File: config.mk
export PLATFORM = ihp-sg13g2
export DESIGN_NAME = wb_stage_flat
export DESIGN_NICKNAME = d
export VERILOG_FILES = /design/src/rtl/cpu_pkg.sv /design/src/rtl/wb_stage_if.sv /design/src/rtl/wb_stage_load_ext.sv /design/src/rtl/wb_stage.sv /design/src/flat_wrapper.sv
export SDC_FILE = /design/constraint.sdc
export NUM_CORES = 1
export LEC_CHECK = 0
export ABC_CLOCK_PERIOD_IN_PS = 900
export BUFFER_PORTS_ARGS = -buffer_cell sg13g2_buf_2
export CORE_MARGIN = 24
export CORE_UTILIZATION = 40
export CTS_CLUSTER_SIZE = 7
export DETAILED_ROUTE_END_ITERATION = 8
export PLACE_DENSITY_LB_ADDON = 0.3
export RECOVER_POWER = 25
export SETUP_SLACK_MARGIN = 0.02
export SLEW_MARGIN = 20
export SYNTH_ARGS = -nofsm -noshare
export SYNTH_HDL_FRONTEND = slang
export SYNTH_SLANG_ARGS = --single-unit
File: constraint.sdc
create_clock -name Clk -period 0.9 [get_ports Clk]
set_input_delay 0.045 -clock Clk [delete_from_list [all_inputs] [get_ports Clk]]
set_output_delay 0.045 -clock Clk [all_outputs]
set_load 0.05 [all_outputs]
File: src/rtl/cpu_pkg.sv
// Shared CPU constants: datapath/register-address defaults and load-op encoding.
package cpu_pkg;

  localparam int CPU_DW    = 32;
  localparam int CPU_AW    = 5;
  localparam int LOAD_OP_W = 3;

  localparam logic [LOAD_OP_W-1:0] LW  = 3'b000;
  localparam logic [LOAD_OP_W-1:0] LB  = 3'b001;
  localparam logic [LOAD_OP_W-1:0] LBU = 3'b010;
  localparam logic [LOAD_OP_W-1:0] LH  = 3'b011;
  localparam logic [LOAD_OP_W-1:0] LHU = 3'b100;

endpackage

File: src/rtl/wb_stage_if.sv
// MEM-to-WB handshake bundle: pipeline control, MEM-stage results and
// the register-file write port driven by the writeback stage.
interface wb_stage_if
  import cpu_pkg::*;
#(
  parameter int DW = CPU_DW,
  parameter int AW = CPU_AW
);

  logic                 Run;
  logic                 Stall;
  logic                 Flush;
  logic                 M_Valid;
  logic                 M_RegWr;
  logic                 M_MemtoReg;
  logic [LOAD_OP_W-1:0] M_LoadOp;
  logic [AW-1:0]        M_Rw;
  logic [DW-1:0]        M_AluOut;
  logic [DW-1:0]        M_MemData;

  logic [AW-1:0]        Rw;
  logic                 RegWr;
  logic [DW-1:0]        busW;
  logic                 W_Valid;
  logic                 AddrErr;
  logic [31:0]          RetireCnt;

  modport master (
    output Run, Stall, Flush, M_Valid, M_RegWr, M_MemtoReg, M_LoadOp,
           M_Rw, M_AluOut, M_MemData,
    input  Rw, RegWr, busW, W_Valid, AddrErr, RetireCnt
  );

  modport slave (
    input  Run, Stall, Flush, M_Valid, M_RegWr, M_MemtoReg, M_LoadOp,
           M_Rw, M_AluOut, M_MemData,
    output Rw, RegWr, busW, W_Valid, AddrErr, RetireCnt
  );

endinterface

File: src/rtl/wb_stage_load_ext.sv
// Load extraction: picks the addressed byte/half out of an aligned word,
// sign- or zero-extends it, and flags misaligned word/half accesses.
module load_ext
  import cpu_pkg::*;
#(
  parameter int DW = CPU_DW
) (
  input  logic [DW-1:0]        raw,
  input  logic [LOAD_OP_W-1:0] op,
  input  logic [1:0]           addr,
  output logic [DW-1:0]        data,
  output logic                 misaligned
);

  logic [7:0]  byte_sel;
  logic [15:0] half_sel;

  // Little-endian lane selection from the low address bits
  always_comb begin
    byte_sel = raw[7:0];
    case (addr)
      2'd0: byte_sel = raw[7:0];
      2'd1: byte_sel = raw[15:8];
      2'd2: byte_sel = raw[23:16];
      2'd3: byte_sel = raw[31:24];
      default: byte_sel = raw[7:0];
    endcase
    half_sel = addr[1] ? raw[31:16] : raw[15:0];
  end

  // Extension and alignment check; unused op codes behave as a word load
  always_comb begin
    data       = raw;
    misaligned = 1'b0;
    case (op)
      LB:  data = {{(DW-8){byte_sel[7]}}, byte_sel};
      LBU: data = {{(DW-8){1'b0}}, byte_sel};
      LH: begin
        data       = {{(DW-16){half_sel[15]}}, half_sel};
        misaligned = addr[0];
      end
      LHU: begin
        data       = {{(DW-16){1'b0}}, half_sel};
        misaligned = addr[0];
      end
      default: begin
        data       = raw;
        misaligned = (addr != 2'd0);
      end
    endcase
  end

endmodule

File: src/rtl/wb_stage.sv
// Writeback stage: MEM/WB pipeline register feeding the register-file write
// port. Optional retired-instruction counter enabled by WB_RETIRE_CNT_EN;
// without it RetireCnt reads as 0.
module wb_stage
  import cpu_pkg::*;
#(
  parameter int DW = CPU_DW,
  parameter int AW = CPU_AW
) (
  input  logic        Clk,
  input  logic        Rst,
  wb_stage_if.slave   wb
);

  logic [DW-1:0] ext_data;
  logic          ext_mis;
  logic          misaligned;
  logic          capture;

  load_ext #(.DW(DW)) u_load_ext (
    .raw        (wb.M_MemData),
    .op         (wb.M_LoadOp),
    .addr       (wb.M_AluOut[1:0]),
    .data       (ext_data),
    .misaligned (ext_mis)
  );

  // Alignment only matters when the result actually comes from memory
  assign misaligned = wb.M_MemtoReg & ext_mis;
  assign capture    = wb.Run & ~wb.Flush & ~wb.Stall;

  // MEM/WB register: flush beats stall beats normal capture, all gated by Run
  always_ff @(posedge Clk or posedge Rst) begin
    if (Rst) begin
      wb.W_Valid <= 1'b0;
      wb.RegWr   <= 1'b0;
      wb.AddrErr <= 1'b0;
      wb.Rw      <= '0;
      wb.busW    <= '0;
    end else if (wb.Run) begin
      if (wb.Flush) begin
        wb.W_Valid <= 1'b0;
        wb.RegWr   <= 1'b0;
        wb.AddrErr <= 1'b0;
        wb.Rw      <= '0;
        wb.busW    <= '0;
      end else if (!wb.Stall) begin
        wb.W_Valid <= wb.M_Valid;
        wb.Rw      <= wb.M_Rw;
        wb.busW    <= wb.M_MemtoReg ? ext_data : wb.M_AluOut;
        wb.RegWr   <= wb.M_Valid & wb.M_RegWr & (wb.M_Rw != '0) & ~misaligned;
        wb.AddrErr <= wb.M_Valid & misaligned;
      end
    end
  end

`ifdef WB_RETIRE_CNT_EN
  logic [31:0] retire_cnt;

  // Count every valid instruction entering WB, misaligned loads included
  always_ff @(posedge Clk or posedge Rst) begin
    if (Rst) begin
      retire_cnt <= '0;
    end else if (capture && wb.M_Valid) begin
      retire_cnt <= retire_cnt + 32'd1;
    end
  end

  assign wb.RetireCnt = retire_cnt;
`else
  assign wb.RetireCnt = 32'd0;
`endif

endmodule

File: src/flat_wrapper.sv
// flat-port wrapper written by rule: the top's interface ports become plain ports
module wb_stage_flat import cpu_pkg::*;
#(
  parameter int DW = CPU_DW,
  parameter int AW = CPU_AW
)
  (Clk, Rst, wb_Run, wb_Stall, wb_Flush, wb_M_Valid, wb_M_RegWr, wb_M_MemtoReg, wb_M_LoadOp, wb_M_Rw, wb_M_AluOut, wb_M_MemData, wb_Rw, wb_RegWr, wb_busW, wb_W_Valid, wb_AddrErr, wb_RetireCnt);
  wb_stage_if #(.DW(DW), .AW(AW)) wb_i ();
  input  logic Clk;
  input  logic Rst;
  input wire logic [$bits(wb_i.Run)-1:0] wb_Run;
  input wire logic [$bits(wb_i.Stall)-1:0] wb_Stall;
  input wire logic [$bits(wb_i.Flush)-1:0] wb_Flush;
  input wire logic [$bits(wb_i.M_Valid)-1:0] wb_M_Valid;
  input wire logic [$bits(wb_i.M_RegWr)-1:0] wb_M_RegWr;
  input wire logic [$bits(wb_i.M_MemtoReg)-1:0] wb_M_MemtoReg;
  input wire logic [$bits(wb_i.M_LoadOp)-1:0] wb_M_LoadOp;
  input wire logic [$bits(wb_i.M_Rw)-1:0] wb_M_Rw;
  input wire logic [$bits(wb_i.M_AluOut)-1:0] wb_M_AluOut;
  input wire logic [$bits(wb_i.M_MemData)-1:0] wb_M_MemData;
  output wire logic [$bits(wb_i.Rw)-1:0] wb_Rw;
  output wire logic [$bits(wb_i.RegWr)-1:0] wb_RegWr;
  output wire logic [$bits(wb_i.busW)-1:0] wb_busW;
  output wire logic [$bits(wb_i.W_Valid)-1:0] wb_W_Valid;
  output wire logic [$bits(wb_i.AddrErr)-1:0] wb_AddrErr;
  output wire logic [$bits(wb_i.RetireCnt)-1:0] wb_RetireCnt;
  assign wb_i.Run = wb_Run;
  assign wb_i.Stall = wb_Stall;
  assign wb_i.Flush = wb_Flush;
  assign wb_i.M_Valid = wb_M_Valid;
  assign wb_i.M_RegWr = wb_M_RegWr;
  assign wb_i.M_MemtoReg = wb_M_MemtoReg;
  assign wb_i.M_LoadOp = wb_M_LoadOp;
  assign wb_i.M_Rw = wb_M_Rw;
  assign wb_i.M_AluOut = wb_M_AluOut;
  assign wb_i.M_MemData = wb_M_MemData;
  assign wb_Rw = wb_i.Rw;
  assign wb_RegWr = wb_i.RegWr;
  assign wb_busW = wb_i.busW;
  assign wb_W_Valid = wb_i.W_Valid;
  assign wb_AddrErr = wb_i.AddrErr;
  assign wb_RetireCnt = wb_i.RetireCnt;
  wb_stage #(.DW(DW), .AW(AW)) u_core (.Clk(Clk), .Rst(Rst), .wb(wb_i));
endmodule
## Yosys cells after proc, flatten, opt, wreduce, memory -nomap -nowiden

Index checks and enable logic that the tools add are counted.

- Equal/unequal tests: 8
- Mux-type cells: 15
- Bitwise gates (word level): 6
- Reductions and logical operators: 6

Operators by type and width:

| operator | count |
|---|---|
| $pmux W32 S4 | 1 |
| $mux W32 | 3 |
| $pmux W8 S4 | 1 |
| $mux W16 | 1 |
| $mux W5 | 2 |
| $eq A3 B2 Y1 const B | 2 |
| $mux W1 | 6 |
| $and A1 B1 Y1 | 5 |
| $reduce_bool A5 Y1 | 1 |
| $eq A2 B2 Y1 const B | 2 |
| $reduce_or A2 Y1 | 2 |
| $eq A3 B1 Y1 const B | 1 |
| $eq A3 B3 Y1 const B | 1 |
| $eq A2 B1 Y1 const B | 1 |
| $logic_not A2 Y1 | 1 |
| $ne A2 B1 Y1 const B | 1 |
| $pmux W1 S2 | 1 |
| $reduce_and A2 Y1 | 1 |
| $reduce_bool A2 Y1 | 1 |
| $not A1 Y1 | 1 |

- Register bits: 40
- Bits of input ports: 80
- Output and inout port bits: 72

## Longest topological paths before layout

Gate-level depths: netlist of run 1.

- Word-level depth: 8
- Gate-level depth with buffers: 8
- Gate-level depth less buffers: 5

## Hierarchy

A second synthesis of run 1 with hierarchy kept.

- Cells, all modules: 398
- Area, all modules: 5,727.6 µm²

By module, submodules not included:

| module | times used | cells an instance | area an instance (µm²) |
|---|---|---|---|
| wb_stage | 1 | 239 | 4,091.5 |
| load_ext | 1 | 159 | 1,636.2 |

## Least setup slack after synthesis of run 1

Ideal clock, no wire load.

- Path type: input port to flip-flop
- From: in wb_M_AluOut[1]
- To: reg, netlist name u_core.wb.busW[16]
- Setup time: 0.123 ns
- Arrival time: 0.842 ns
- Slack: -0.065 ns
- Stages on the path: 8
- Cells stage by stage: buf_8 mux4_1 mux2_1 a21o_1 buf_4 buf_8 a21oi_2 o21ai_1

- Word-level cells in the longest chain between the ends: 6

Ends and longest elaborated chain:

| what | line | RTL |
|---|---|---|
| start, declared | flat_wrapper.sv:19 | `input wire logic [$bits(wb_i.M_AluOut)-1:0] wb_M_AluOut;` |
| $eq A2 B2 Y1, or another cell as far along | wb_stage_load_ext.sv:21 | `case (addr)` |
| $pmux W8 S4 | wb_stage_load_ext.sv:21 |  |
| $pmux W32 S4 (*) | wb_stage_load_ext.sv:35 | `case (op)` |
| $mux W32 (*) | wb_stage.sv:50 | `wb.busW <= wb.M_MemtoReg ? ext_data : wb.M_AluOut;` |
| $mux W32 (*) | wb_stage.sv:47 | `end else if (!wb.Stall) begin` |
| $mux W32 (*) | wb_stage.sv:41 | `if (wb.Flush) begin` |

Mark *: on every way between the ends. The rest lies on a longest branch, timed or not. The select of a mux whose other input is x is not followed.
A chain may end at the register's enable or synchronous reset.

## Final worst setup path of run 1

- From: in wb_M_AluOut[1]
- To: reg, netlist name u_core.wb.busW[20]

- Word-level cells in the longest chain between the ends: 6

Ends and longest elaborated chain:

| what | line |
|---|---|
| $eq A2 B2 Y1, or another cell as far along | wb_stage_load_ext.sv:21 |
| $pmux W8 S4 | wb_stage_load_ext.sv:21 |
| $pmux W32 S4 (*) | wb_stage_load_ext.sv:35 |
| $mux W32 (*) | wb_stage.sv:50 |
| $mux W32 (*) | wb_stage.sv:47 |
| $mux W32 (*) | wb_stage.sv:41 |

Marked as above.

==> results.md, run 1 <==
* Outcome: finished, final reports clean
* Post-synth cell types at 29
* Final Cell Area at 0.00682 mm²
* # Taps at 0
* Max IR drop VDD at 11.1 mV
* H-tree Lvls at 3
* Synth area leaders: dfrbpq_1 39%, o21ai_1 12%, buf_1 7.8%, nand2_1 6.8%, a22oi_1 6.7%
* Worst path arrival time at 0.94 ns
* Max_cap viols at 0
* Post-Syn Instances at 361
* Critical path cell sequence: buf_2 > mux4_1 > mux2_1 > a21o_1 > buf_4 > a21oi_1 > o21ai_1
* Die height at 160 µm
* Cell Area, Placed at 0.00661 mm²
* Largest net degree at the start of global routing at 9
* Min Tclk post-route at 0.827 ns
* Slew @ Worst Pin at 0.246 ns
* Max Slew Vio Count at 0
* Pwr/cell area at 690 mW/mm²
* First DRT Iteration DRCs at 288
* Post-synthesis instance area at 0.00505 mm²
* Net count, final at 618
* Die ar. at 0.0257 mm²
* Layout area overhead at 35.0%
* Worst setup SP type: primary input
* Num CTS Buffers at 9
* PortBufs at 119
* Setup TNS Final at 0 ns
* Starting density of the core at 41.0%
* Share of cells above drive strength 1 at 31.5%
* Total Wirelength at 16.0 mm
* Max-fanout violation count at 0
* Worst EP required at 1.01 ns
* Clock tree buffer depth at 2
* Core area at 0.0123 mm²
* Clock sink count at 40
* DP Cell Count at 521
* Most frequent cells after synthesis: 67 x o21ai_1, 54 x buf_1, 47 x nand2_1
* Drt first pass iters at 4
* Post-route clock period utilization at 91.9%
* Top-count cell post-synth: o21ai_1
* Drc violations at 0
* Hold_ws at 0.0231 ns
* Clock transition at the registers of the reported paths at 0.04 ns
* First-pass GRT wire length at 23.9 mm
* RSZ-0062 raised after global routing: false
* Pre-CTS setup slack at -0.200 ns
* Drt wl/cell at 29.8 µm
* Power, Total at 4.71 mW
* Synth Warn # at 1
* Num rows at 29
* Post-DRT Antenna Nets at 0
* Max transition margin at 90.2%
* Via count at 3146
* Yosys reg bits at 40
* CP peak stage delay at 0.25 ns
* Clk Latency, worst-skew pair at 0.23 ns
* Cell taking the most area after synthesis: dfrbpq_1
* Critical Path Slowest Stage Cell: mux4_1
* Endpoints failing setup at 0
* Worst setup margin at 0.0726 ns
* Number of I/O pins at 152
* Non-Filler Instances at 536
* Post-synthesis sequential area ratio at 38.8%
* Max FO, Critical Path at 7
* Via-to-Cell Ratio at 5.87
* Final core utilization at 55.4%
* Fmax at 1210 MHz
* GR Util All Layers at 8.38%
* Hold WC Path Type: primary input to flip-flop
* Vias in the first global route at 3347
* Inserted Diodes at 0
* Kind of critical path: primary input to flip-flop
* CTS tree: done
* Leakage at 382 nW
* Critical path capture point type: flip-flop
* Syn Area/Cell at 14.0 µm²
* Die X at 160 µm
* Clock skew at 0 ns
* Top FF cell, synth: dfrbpq_1
* Final hold viol count at 0
* Post-DP HPWL at 13.5 mm
* Initial antenna violation count at 0
* RePlAce Congestion at 0.554
* Gr ovfl total at 0
* Root buf cell: buf_4
* Yosys top cell area share at 38.8%
[final cells by class]
class / instances / area [µm²]
Clock buffer: 9 / 131
Fill cell: 728 / 5490
Inverter: 17 / 92.5
Multi-Input combinational cell: 240 / 2500
Sequential cell: 40 / 1960
Tie cell: 32 / 232
Timing Repair Buffer: 198 / 1900
[critical path, delay by kind of cell]
| kind | cells | cell delay [ns] |
|---|---|---|
| multiplexers | 2 | 0.38 |
| AO/OA/AOI/OAI | 3 | 0.31 |
| buffers and inverters | 2 | 0.19 |
[sequential cells by signal, indices dropped and copies added (netlist names)]
signal / cells
u_core.wb.Rw: 5
u_core.wb.busW: 32
u_core.wb.W_Valid: 1
u_core.wb.RegWr: 1
u_core.wb.AddrErr: 1
[power by group]
| group | switching [mW] | internal [mW] |
|---|---|---|
| Combinational | 0.831 | 0.449 |
| Sequential | 0.0487 | 2.59 |
| Clock | 0.415 | 0.367 |
[cell usage in the layout (no fill, tap or decap), types with 6 or more instances in the layout]
cell	instances
a21oi_2	11
inv_1	17
nand2_1	47
a21oi_1	11
and3_1	9
o21ai_1	67
a22oi_1	31
tielo	32
buf_2	135
dfrbpq_1	40
buf_4	14
dlygate4sd3_1	6
buf_8	8
and2_1	8
buf_1	44
mux2_1	15
a221oi_1	7
nand3_1	7
[metal layers]
metal,global-route usage [%],vias up,routed length (µm)
Metal5,0,-,0
Metal4,0.524,0,768
Metal1,-,1600,-
Metal3,12.8,89,6990
Metal2,21.2,1457,8220
[worst paths after layout]
path | cells past startpoint | end | slack (ns) | start
max | 7 | u_core.wb.busW[20] | 0.07 | wb_M_AluOut[1]
min | 3 | u_core.wb.busW[16] | 0.02 | wb_M_MemData[16]
max reg2reg | 2 | u_core.wb.busW[1] | 0.43 | u_core.wb.busW[1]
min reg2reg | 2 | u_core.wb.busW[26] | 0.29 | u_core.wb.busW[26]
max in group asynchronous | 4 | u_core.wb.busW[3] | 0.22 | Rst
min in group asynchronous | 2 | u_core.wb.busW[2] | 0.17 | Rst
[what timing repair did]
action / CTS / global route
hold buffers: 6 / 0
resized for setup: 0 / 2
hold endpoints to repair: 6 / 0
setup buffers: 0 / 0
setup endpoints to repair: 0 / 2
[kinds of logic after synthesis]
family | Yosys count | share of synthesized area [%]
mux | 16 | 6.14
other cells | 1 | 0.144
flops | 40 | 38.8
compound gates | 131 | 26.7
xor+xnor | 2 | 0.575
simple gates | 91 | 15.7
buf+inv | 80 | 11.9
(Power assumes the default switching activity.)
==> run 2, diff against run 1 <==
Settings changed: SYNTH_HIERARCHICAL from default to 1.
==> results.md, run 2 <==
* First-pass GRT wire length at 24.2 mm (was 23.9 mm)
* Synth Warn # at 5 (was 1)
* Net count, final at 685 (was 618)
* Initial antenna violation count at 0 (unchanged)
* Hold Path Stages at 3 (unchanged)
* Crit path buf inv count at 4 (was 2)
* Post-DRT Antenna Nets at 0 (unchanged)
* Clk Latency, worst-skew pair at 0.23 ns (about the same)
* Max-fanout violation count at 0 (unchanged)
* Core area at 0.0140 mm² (was 0.0123 mm²)
* Max reg flops at 32 (unchanged)
* Top Registers: u_core/wb.busW (32), u_core/wb.Rw (5) (was u_core.wb.busW (32), u_core.wb.Rw (5))
* Cell taking the most area after synthesis: dfrbpq_1 (unchanged)
* Clock skew at 0 ns (unchanged)
* Pwr/cell area at 654 mW/mm² (was 690 mW/mm²)
* Kind of critical path: primary input to flip-flop (unchanged)
* Num CTS Buffers at 9 (unchanged)
* Largest delay contributor family on the critical path: multiplexers (unchanged)
* Worst path arrival time at 1.02 ns (was 0.94 ns)
* Crit path from: wb_M_AluOut[1] (unchanged)
* Number of I/O pins at 152 (unchanged)
* Most common cell after layout, fill and taps aside: buf_2 (unchanged)
* Largest net degree at the start of global routing at 9 (unchanged)
* Most frequent cells in the layout: 131 x buf_2, 71 x buf_1, 49 x mux2_1 (was 135 x buf_2, 67 x o21ai_1, 47 x nand2_1)
* R2R Path End: u_core/wb.busW[25] (was u_core.wb.busW[1])
* Critical Path Slowest Stage Cell: mux4_1 (unchanged)
* Max transition margin at 89.4% (was 90.2%)
* CTS tree: done (unchanged)
* Vias in the first global route at 3448 (was 3347)
* Post-DP HPWL at 14.1 mm (was 13.5 mm)
* Inserted Diodes at 0 (unchanged)
* Critical path capture point type: flip-flop (unchanged)
* Layout area overhead at 37.8% (was 35.0%)
* Clock tree buffer depth at 2 (unchanged)
* Final Cell Area at 0.00789 mm² (was 0.00682 mm²)
* Max Slew Vio Count at 0 (unchanged)
* Gr ovfl total at 0 (unchanged)
* Min Tclk post-route at 0.915 ns (was 0.827 ns)
* Top FF cell, synth: dfrbpq_1 (unchanged)
* First DRT Iteration DRCs at 216 (was 288)
* Max_cap viols at 0 (unchanged)
* Power, Total at 5.16 mW (was 4.71 mW)
* Die X at 168 µm (was 160 µm)
* Leakage at 433 nW (was 382 nW)
* Via count at 3357 (was 3146)
* Yosys reg bits at 40 (unchanged)
* Worst setup SP type: primary input (unchanged)
* Post-synthesis instance area at 0.00573 mm² (was 0.00505 mm²)
* Worst EP required at 1.01 ns (about the same)
* Starting density of the core at 40.9% (was 41.0%)
* Critical path cell sequence: buf_16 > mux4_1 > buf_2 > nor2_2 > nor2_2 > buf_8 > buf_8 > a21o_1 > nand2_2 > a21oi_2 > mux2_1 (was buf_2 > mux4_1 > mux2_1 > a21o_1 > buf_4 > a21oi_1 > o21ai_1)
* Most frequent cells after synthesis: 56 x nand2_1, 50 x a21oi_1, 49 x mux2_1 (was 67 x o21ai_1, 54 x buf_1, 47 x nand2_1)
* Max FO, Critical Path at 5 (was 7)
* Top-count cell post-synth: nand2_1 (was o21ai_1)
* Post-Syn Instances at 398 (was 361)
* Worst R2R Setup Slack at 0.47 ns (was 0.43 ns)
* Worst setup margin at -0.0153 ns (was 0.0726 ns)
* PortBufs at 119 (unchanged)
* Yosys top cell area share at 34.2% (was 38.8%)
* Num rows at 31 (was 29)
* Final hold viol count at 0 (unchanged)
* Drt wl/cell at 27.7 µm (was 29.8 µm)
* Post-route clock period utilization at 102% (was 91.9%)
* Fmax at 1090 MHz (was 1210 MHz)
* Syn Area/Cell at 14.4 µm² (was 14.0 µm²)
* Die height at 168 µm (was 160 µm)
* Slew @ Worst Pin at 0.266 ns (was 0.246 ns)
* Worst Hold End: u_core/wb.Rw[4] (was u_core.wb.busW[16])
* Synth area leaders: dfrbpq_1 34%, mux2_1 16%, a21oi_1 7.9%, nand2_1 7.1%, nand2b_1 5.2% (was dfrbpq_1 39%, o21ai_1 12%, buf_1 7.8%, nand2_1 6.8%, a22oi_1 6.7%)
* Post-synthesis sequential area ratio at 34.2% (was 38.8%)
* Most flops, register: u_core/wb.busW (was u_core.wb.busW)
* Endpoints failing setup at 8 (was 0)
* Outcome: finished with violations (was finished, final reports clean)
* Failing checks: negative setup slack
* Total Wirelength at 16.7 mm (was 16.0 mm)
* RePlAce Congestion at 0.584 (was 0.554)
* Drc violations at 0 (unchanged)
* H-tree Lvls at 3 (unchanged)
* Clock transition at the registers of the reported paths at 0.04 ns (about the same)
* Drt first pass iters at 4 (unchanged)
* GR Util All Layers at 7.71% (was 8.38%)
* Reg2reg start: u_core/wb.busW[25] (was u_core.wb.busW[1])
* Worst reg2reg path depth at 1 (was 2)
* Hold_ws at 0.0863 ns (was 0.0231 ns)
* RSZ-0062 raised after global routing: true (was false)
* Share of cells above drive strength 1 at 33.3% (was 31.5%)
* HP Start: wb_M_Rw[4] (was wb_M_MemData[16])
* # Taps at 0 (unchanged)
* Clock sink count at 40 (unchanged)
* Die ar. at 0.0281 mm² (was 0.0257 mm²)
* CP peak stage delay at 0.22 ns (was 0.25 ns)
* Hold WC Path Type: primary input to flip-flop (unchanged)
* Root buf cell: buf_4 (unchanged)
* Pre-CTS setup slack at -0.309 ns (was -0.200 ns)
* Post-synth cell types at 31 (was 29)
* Via-to-Cell Ratio at 5.57 (was 5.87)
* Max IR drop VDD at 7.87 mV (was 11.1 mV)
* Cell Area, Placed at 0.00728 mm² (was 0.00661 mm²)
[run 2: changes by cell type in the layout (fill, tap and decap cells not counted), sizes merged, moves of 8 or more]
| cell | change |
|---|---|
| o21ai | -47 |
| mux2 | +34 |
| buf | +33 |
| nand2b | +31 |
| a21oi | +28 |
| a22oi | -20 |
| a21o | +14 |
| nand2 | +9 |
| and3 | -8 |
[run 2: layout make-up]
cell class	count	area (µm²)
flip-flops and latches	40	1960
tie cells	32	232
clock buffers	9	131
repair buffers	225	2280
multi-input cells	282	3200
inverters	15	98.0
fillers	814	6110
[run 2: through the flow]
step	std cells	utilization (%)	setup TNS, ns
floorplan	429	-	-1.70
global placement	583	52.0	-7.24
detailed placement	583	52.0	-8.23
CTS	597	53.6	0
global route	603	56.4	-0.153
finish	603	56.4	-0.0536
[run 2: tightest hold or removal path: stages]
cell and delay (ns):
buf_2 0.06, nor2b_1 0.07, mux2_1 0.10
[run 2: cell families (layout without fill, tap and decap cells)]
family          after synthesis  after routing  share of synthesized area [%]
other cells                   1             32                          0.127
flops                        40             40                           34.2
mux                          50             50                           16.2
xor+xnor                      2              2                          0.507
simple gates                130            130                           19.0
compound gates              100            100                           17.4
buf+inv                      75            249                           12.5
[run 2: what timing repair did]
item / CTS / global route
pin swaps: 7 / 22
endpoints found under the hold margin: 0 / 0
setup buffers: 5 / 6
gates cloned: 0 / 0
resized for setup: 4 / 53
setup endpoints to repair: 21 / 31
hold buffers: 0 / 0
[run 2: power breakdown]
part           switching [mW]  internal (mW)
sequential             0.0684           2.66
clock                   0.407          0.367
combinational           0.987          0.675
[run 2: worst max path at each step]
stage	endpoint	slack [ns]	cells past startpoint
2_1_floorplan	u_core/wb.busW[16]	-0.10	9
3_3_place_gp	u_core/wb.busW[18]	-0.27	9
3_5_place_dp	u_core/wb.busW[23]	-0.31	9
6_report	u_core/wb.busW[27]	-0.02	11
5_1_grt	u_core/wb.busW[27]	-0.03	11
4_1_cts	u_core/wb.busW[7]	0.002	10
[run 2: metal layers]
metal	routed length [µm]	vias to the layer above	global-route usage, %
Metal5	0	-	0
Metal2	8590	1515	19.1
Metal3	7400	107	12.3
Metal4	706	0	0.269
Metal1	-	1735	-
